File: config.mk
export PLATFORM = asap7
export DESIGN_NAME = alu4
export DESIGN_NICKNAME = d
export VERILOG_FILES = /design/src/rtl/alu4.sv
export SDC_FILE = /design/constraint.sdc
export NUM_CORES = 1
export LEC_CHECK = 0
export BUFFER_PORTS_ARGS = -buffer_cell BUFx2_ASAP7_75t_R
export CAP_MARGIN = 0
export CORE_AREA = 1 1 5.1 5.3
export CORNER = TC
export CTS_BUF_LIST = BUFx8_ASAP7_75t_R
export DETAILED_ROUTE_END_ITERATION = 12
export DIE_AREA = 0 0 6.1 6.3
export GPL_ROUTABILITY_DRIVEN = 0
export PLACE_DENSITY = 0.73
export SKIP_CTS_REPAIR_TIMING = 1
export SKIP_LAST_GASP = 1
export SLEW_MARGIN = 5
export SYNTH_ARGS = -nofsm -noshare
export SYNTH_HDL_FRONTEND = slang
export SYNTH_SLANG_ARGS = --single-unit
File: constraint.sdc
# times in ps, capacitances in fF
create_clock -name clk -period 635 [get_ports clk]
set_input_delay 31.75 -clock clk [delete_from_list [all_inputs] [get_ports clk]]
set_output_delay 31.75 -clock clk [all_outputs]
set_load 1 [all_outputs]
File: src/rtl/alu4.sv
// rtl/alu4.sv - two-operand ALU (add/sub/and/or) with combinational and registered results
// Optional flag outputs carry_q/zero_q are built only when ALU_FLAGS_EN is defined.

module alu4 #(
    parameter int WIDTH = 4
) (
    input  logic             clk,
    input  logic             rst,
    input  logic [WIDTH-1:0] a,
    input  logic [WIDTH-1:0] b,
    input  logic [1:0]       op,
    input  logic             in_valid,
    output logic [WIDTH-1:0] y,
    output logic [WIDTH-1:0] y_q,
    output logic             out_valid
`ifdef ALU_FLAGS_EN
    ,
    output logic             carry_q,
    output logic             zero_q
`endif
);

    localparam logic [1:0] OP_ADD = 2'b00;
    localparam logic [1:0] OP_SUB = 2'b01;
    localparam logic [1:0] OP_AND = 2'b10;
    localparam logic [1:0] OP_OR  = 2'b11;

    logic [WIDTH-1:0] sum_w;
    logic [WIDTH-1:0] diff_w;
    logic [WIDTH-1:0] y_d;
    logic             out_valid_q;

    assign sum_w  = a + b;
    assign diff_w = a - b;

    // Full case with an add default so an unknown opcode never infers a latch.
    always_comb begin
        y = sum_w;
        unique case (op)
            OP_ADD:  y = sum_w;
            OP_SUB:  y = diff_w;
            OP_AND:  y = a & b;
            OP_OR:   y = a | b;
            default: y = sum_w;
        endcase
    end

    assign y_d = in_valid ? y : y_q;

    always_ff @(posedge clk or posedge rst) begin
        if (rst) begin
            y_q         <= '0;
            out_valid_q <= 1'b0;
        end else begin
            y_q         <= y_d;
            out_valid_q <= in_valid;
        end
    end

    assign out_valid = out_valid_q;

`ifdef ALU_FLAGS_EN
    logic carry_d;
    logic zero_d;
    logic carry_q_r;
    logic zero_q_r;

    // A wrapped sum is smaller than either addend; borrow is simply a < b.
    always_comb begin
        carry_d = carry_q_r;
        zero_d  = zero_q_r;
        if (in_valid) begin
            zero_d = (y == '0);
            case (op)
                OP_ADD:  carry_d = (sum_w < a);
                OP_SUB:  carry_d = (a < b);
                default: carry_d = 1'b0;
            endcase
        end
    end

    always_ff @(posedge clk or posedge rst) begin
        if (rst) begin
            carry_q_r <= 1'b0;
            zero_q_r  <= 1'b0;
        end else begin
            carry_q_r <= carry_d;
            zero_q_r  <= zero_d;
        end
    end

    assign carry_q = carry_q_r;
    assign zero_q  = zero_q_r;
`endif

endmodule

==> impl_metrics.ini, run 1 <==
[outcome]
status = completed

[routing]
vias = 546
first_pass_iters = 3
avgRoutedWirePerCell_um = 1.04
totalWireLength_um = 120
first_iter_violations = 13
ant_nets = 0
drcViolationCount = 0
routed_via_density = 4.75

[worst_setup_path]
setup.worst_path.end_class = primary output
worstSetupPathType = primary input to primary output
critPathLaunchType = primary input
critical_path_arrival_ps = 340
ff2ff_path_depth = 2
critPathMaxFanout = 11
cp.required_ps = 603

[place]
dp_hpwl_um = 106
portBuffers = 21
dp_worst_setup_slack_ps = 262
dpl_cell_area_um2 = 9.35

[layout]
num_antenna_cells = 0
regArea_um2 = 1.90
drive_above_1_share_pct = 48.2
mostFrequentLayoutCells = BUFx2 (22), INVx1 (12), NAND2x1 (6)
multi_input_area_um2 = 4.27
nFillCells = 119
nNetsFinal = 101
final_common_cell = BUFx2
finalInstanceArea_um2 = 9.99
synthToLayoutAreaGrowth_pct = 38.7

[clock_network]
tritoncts = built
cts_root_buffer = BUFx8
cts-htree-levels = 1
clk_latency_ps = 40
path_clk_slew_ps = 9
max-clock-path-buffers = 2
cts_buffers = 3
clkSinkCount = 5

[timing]
drv_slew = 0
period_share_pct = 58.5
max_slew_margin_pct = 82.8
fmax_ghz = 2.69
fin_tns_setup_ps = 0
period_needed_ps = 371
skew_ps = 0
layout_setup_ws_ps = 264
worst_slew_pin_slew_ps = 55.0
setup_viol = 0
hold_viol = 0
rsz0062_at_grt = false

[flow_run]
cap_violations = 0

[grt]
track_usage_pct = 4.20
grt_pass1_wl_um = 205
grt_max_degree = 12
grt_pass1_vias = 545
overflow = 0

[floorplan]
io_pins = 22
initial_core_util_pct = 43.9
die-area_um2 = 38.4
die_h_um = 6.30
coreArea_um2 = 16.4
dieWidth_um = 6.10
rows = 15

[synth]
yosys.cell_types.count = 21
synth-seq-area-share_pct = 26.3
synth_seq_cells = 5
syn_avg_cell_area_um2 = 0.124
syn-instance-count = 58
syn_area_um2 = 7.20
ys_warn_count = 1

[power]
power_w = 0.0000469
power_density_nw_per_um2 = 4700
leakagePower_nw = 6.56
vdd_drop_max_mv = 1.47

[min_path]
worstHoldPathCells = 1
hold_path.class = primary input to flip-flop
layer usage:
metal	part of all wire (%)	routed length (um)	track usage [%]
M2	33	39	7.67
M3	45	54	6.75
M4	18	21	4.47
M5	4.2	5	2.39
M6	0	0	0
M7	0	0	0
Yosys cell counts:
master / n / area share (%)
NAND2x1: 6 / 7.3
FAx1: 2 / 5.7
XNOR2x1: 2 / 4.9
AO21x2: 1 / 1.4
OA21x2: 4 / 5.7
INVx1: 11 / 6.7
NOR3x1: 1 / 2.2
DFFASRHQNx1: 5 / 26
MAJx2: 2 / 3.6
XNOR2x2: 2 / 4.5
INVx3: 1 / 1.0
AO21x1: 4 / 4.9
OA211x2: 4 / 6.5
BUFx6f: 3 / 6.1
OR3x1: 3 / 3.6
OR5x2: 1 / 1.8
OR4x1: 1 / 1.4
AO22x1: 1 / 1.8
TIEHIx1: 1 / 0.61
NOR2x1: 2 / 2.4
AND4x2: 1 / 1.6
through the flow:
| step | std cells | hold slack [ps] | util (%) |
|---|---|---|---|
| after floorplan | 62 | 21.3 | - |
| after global placement | 110 | 39.8 | 57.0 |
| after detailed placement | 110 | 40.3 | 57.0 |
| after CTS | 114 | -1.38 | 60.4 |
| after global routing | 115 | 3.07 | 60.9 |
| final | 115 | 3.17 | 60.9 |
cell type report:
type	count	area share, %
clock buffer	3	5.26
clock inverter	1	0.438
inverter	12	5.55
multi-input combinational	37	42.8
sequential	5	19.0
tap	30	8.76
tie	5	2.19
timing repair buffer	22	16.1
sequential cells by signal, indices dropped and copies added, names as in the netlist:
signal and count:
out_valid 1, y_q 4
cells by family (layout without fill, tap and decap cells):
kind of cell | count (synthesis) | count (layout) | share of synthesized area [%]
DFF | 5 | 5 | 26.3
AOI/OAI and AO/OA | 14 | 14 | 20.2
other | 1 | 5 | 0.607
and+or+nand+nor | 15 | 15 | 20.4
buffers and inverters | 15 | 38 | 13.8
adders and majority gates | 4 | 4 | 9.31
xor gates and xnor gates | 4 | 4 | 9.31
worst max-delay path, cell delays in order:
cell     delay, ps
BUFx2           23
INVx3           19
AO21x1          22
XNOR2x2         38
FAx1            34
FAx1            36
XNOR2x1         36
OR4x1           40
OA211x2         35
BUFx2           20
final timing paths:
kind,start,endpoint,slack (ps)
min in group asynchronous,rst,y_q[3]$_DFFE_PP0P_,15
hold / removal,in_valid,out_valid$_DFF_PP0_,3
setup reg to reg,y_q[3]$_DFFE_PP0P_,y_q[3]$_DFFE_PP0P_,507
max in group asynchronous,rst,y_q[0]$_DFFE_PP0P_,610
setup / recovery,op[1],y[3],264
hold reg to reg,y_q[2]$_DFFE_PP0P_,y_q[2]$_DFFE_PP0P_,69
power by group:
| part | internal [W] | total, W | switching, W |
|---|---|---|---|
| Sequential | 0.00000949 | 0.0000104 | 0.000000866 |
| Clock | 0.0000162 | 0.0000203 | 0.00000415 |
| Combinational | 0.00000871 | 0.0000163 | 0.00000755 |
| Total | 0.0000343 | 0.0000469 | 0.0000126 |
Note: power is estimated with default switching activity, not from simulation.
==> inputs of run 2 (changes only) <==
--- a/config.mk
+++ b/config.mk
@@ -5,6 +5,7 @@
 export SDC_FILE = /design/constraint.sdc
 export NUM_CORES = 1
 export LEC_CHECK = 0
+export ABC_AREA = 1
 export BUFFER_PORTS_ARGS = -buffer_cell BUFx2_ASAP7_75t_R
 export CAP_MARGIN = 0
 export CORE_AREA = 1 1 5.1 5.3
@@ -13,7 +14,7 @@
 export DETAILED_ROUTE_END_ITERATION = 12
 export DIE_AREA = 0 0 6.1 6.3
 export GPL_ROUTABILITY_DRIVEN = 0
-export PLACE_DENSITY = 0.73
+export PLACE_DENSITY = 0.72
 export SKIP_CTS_REPAIR_TIMING = 1
 export SKIP_LAST_GASP = 1
 export SLEW_MARGIN = 5
==> constraint.sdc (replaced) <==
# times in ps, capacitances in fF
create_clock -name clk -period 370 [get_ports clk]
set_input_delay 18.5 -clock clk [delete_from_list [all_inputs] [get_ports clk]]
set_output_delay 18.5 -clock clk [all_outputs]
set_load 1 [all_outputs]
==> run 2 against run 1 <==
  * Synthesized cell count fell by 1.7%
  * Largest cell class unchanged
  * Via count decreased by 2.4%
  * First-iteration DRC count fell by 54%
  * Clock-buffer cell count stayed put
  * Design area rose by 2.3%
  * Highest routed layer unchanged
  * Synthesized area decreased by 2.2%
  * Flip-flop and latch count unchanged
  * Critical endpoint unchanged
  * Worst hold slack got worse by 0.92 ps
  * Critical path type unchanged
==> impl_metrics.ini, run 2 <==
[layout]
drive_above_1_share_pct = 52.9
mostFrequentLayoutCells = BUFx2 (23), INVx1 (12), AO21x1 (5), DFFASRHQNx1 (5), TIEHIx1 (5)
num_antenna_cells = 0
synthToLayoutAreaGrowth_pct = 45.1
finalInstanceArea_um2 = 10.2
final_common_cell = BUFx2
largest_register_ffs = 4
nNetsFinal = 103
regMostFlops = y_q
final_cells = 117

[timing]
period_share_pct = 87.8
fin_hold_ws_ps = 2.25
layout_setup_ws_ps = 45.0
rsz0062_at_grt = false
max_slew_margin_pct = 83.0
hold_viol = 0
drv_slew = 0
fin_tns_setup_ps = 0
setup_viol = 0
skew_ps = 0
fmax_ghz = 3.08
worst_slew_pin_slew_ps = 54.3
period_needed_ps = 325

[clock_network]
path_clk_slew_ps = 9
tritoncts = built
clk_latency_ps = 41
cts-htree-levels = 1
cts_root_buffer = BUFx8
clkSinkCount = 5
cts_buffers = 3
max-clock-path-buffers = 2

[routing]
routed_via_density = 4.56
avgRoutedWirePerCell_um = 0.991
drt-m2-wl_um = 32
wl_m4_um = 16
totalWireLength_um = 116
first_iter_violations = 6
vias = 533
first_pass_iters = 2
ant_nets = 0
drcViolationCount = 0
dr_wl_m3_um = 57

[power]
power_density_nw_per_um2 = 8070
vdd_drop_max_mv = 2.56
leakagePower_nw = 6.76

[floorplan]
io_pins = 22
dieWidth_um = 6.10
die_h_um = 6.30
coreArea_um2 = 16.4
rows = 15
initial_core_util_pct = 42.9
die-area_um2 = 38.4

[grt]
overflow = 0
grt_pass1_vias = 577
grt_max_degree = 10
track_usage_pct = 4.55
grt_pass1_wl_um = 218

[worst_setup_path]
critPathMaxFanout = 7
worstReg2RegEnd = y_q[3]$_DFFE_PP0P_
rrSetupSlack_ps = 253
setup.worst_path.end_class = primary output
cp.required_ps = 352
ff2ff_path_depth = 3
r2r_start = y_q[3]$_DFFE_PP0P_
critPathLaunchType = primary input
worstSetupPathType = primary input to primary output
critical_path_arrival_ps = 306

[place]
portBuffers = 21
dp.cells = 111
dp_hpwl_um = 108
dpl_cell_area_um2 = 9.51
dp_worst_setup_slack_ps = 43.9

[min_path]
hold_path.class = primary input to asynchronous set/reset pin

[synth]
synthMostInstantiatedCell = INVx1
synth_top_cells_by_count = INVx1 (11), AO21x1 (5), DFFASRHQNx1 (5)
synth_top_cell_area_share_pct = 26.9
yosys.cell_types.count = 23
synth_flop_cell = DFFASRHQNx1
syn-instance-count = 57
synth-seq-area-share_pct = 26.9
yosysTopAreaCell = DFFASRHQNx1
synth_seq_cells = 5
ys_warn_count = 1
syn_avg_cell_area_um2 = 0.124
synth-async-reset-ratio_pct = 100
syn_area_um2 = 7.04
synth_area_leaders = DFFASRHQNx1 (27%), XOR2x2 (9.1%), INVx1 (6.8%)

[flow_run]
cap_violations = 0

[outcome]
status = completed
run 2: cells by family after synthesis:
kind of cell | share of synthesized area [%]
other | 0.621
adders and majority gates | 7.66
AOI/OAI and AO/OA | 23.2
buffers and inverters | 10.4
DFF | 26.9
and+or+nand+nor | 19.9
xor gates and xnor gates | 11.4
run 2: layout make-up:
class | instances | area (um2)
inverter | 13 | 0.612
clock inverter | 1 | 0.0437
multi-input combinational | 37 | 4.37
tie | 5 | 0.219
timing repair buffer | 23 | 1.68
fill | 109 | 6.18
tap | 30 | 0.875
sequential | 5 | 1.90
clock buffer | 3 | 0.525
run 2: power breakdown:
group | total, W | switching, W | internal [W]
Clock | 0.0000349 | 0.00000722 | 0.0000277
Sequential | 0.0000171 | 0.00000126 | 0.0000158
Combinational | 0.0000305 | 0.0000141 | 0.0000164
run 2: worst max-delay path, stage by stage:
cell     delay (ps)
BUFx2            26
INVx3            16
NAND2x2          17
NAND2x1          11
XOR2x2           36
FAx1             27
FAx1             40
INVx1            17
XOR2x2           37
AOI21x1          10
AOI21x1          17
INVx1            10
BUFx2            20
run 2: per-stage QoR:
stage	total power, W	util [%]
after floorplan	0.0000385	-
after global placement	0.0000474	58.0
after detailed placement	0.0000478	58.0
after CTS	0.0000829	61.4
after global routing	0.0000860	62.3
final	0.0000825	62.3
run 2: worst max path at each step:
stage / cells past startpoint / slack [ps] / startpoint / end
global route: 13 / 29 / op[1] / y[3]
finish: 13 / 45 / op[1] / y[3]
detailed placement: 13 / 44 / op[1] / y[3]
floorplan: 11 / 115 / op[1] / y[3]
global placement: 13 / 47 / op[1] / y[3]
CTS: 13 / 44 / op[1] / y[3]
run 2: per-layer routing:
metal	share of wire [%]	track usage (%)
M2	28	6.93
M3	49	8.54
M4	14	2.87
M5	8.6	4.24
M6	0	0
M7	0	0
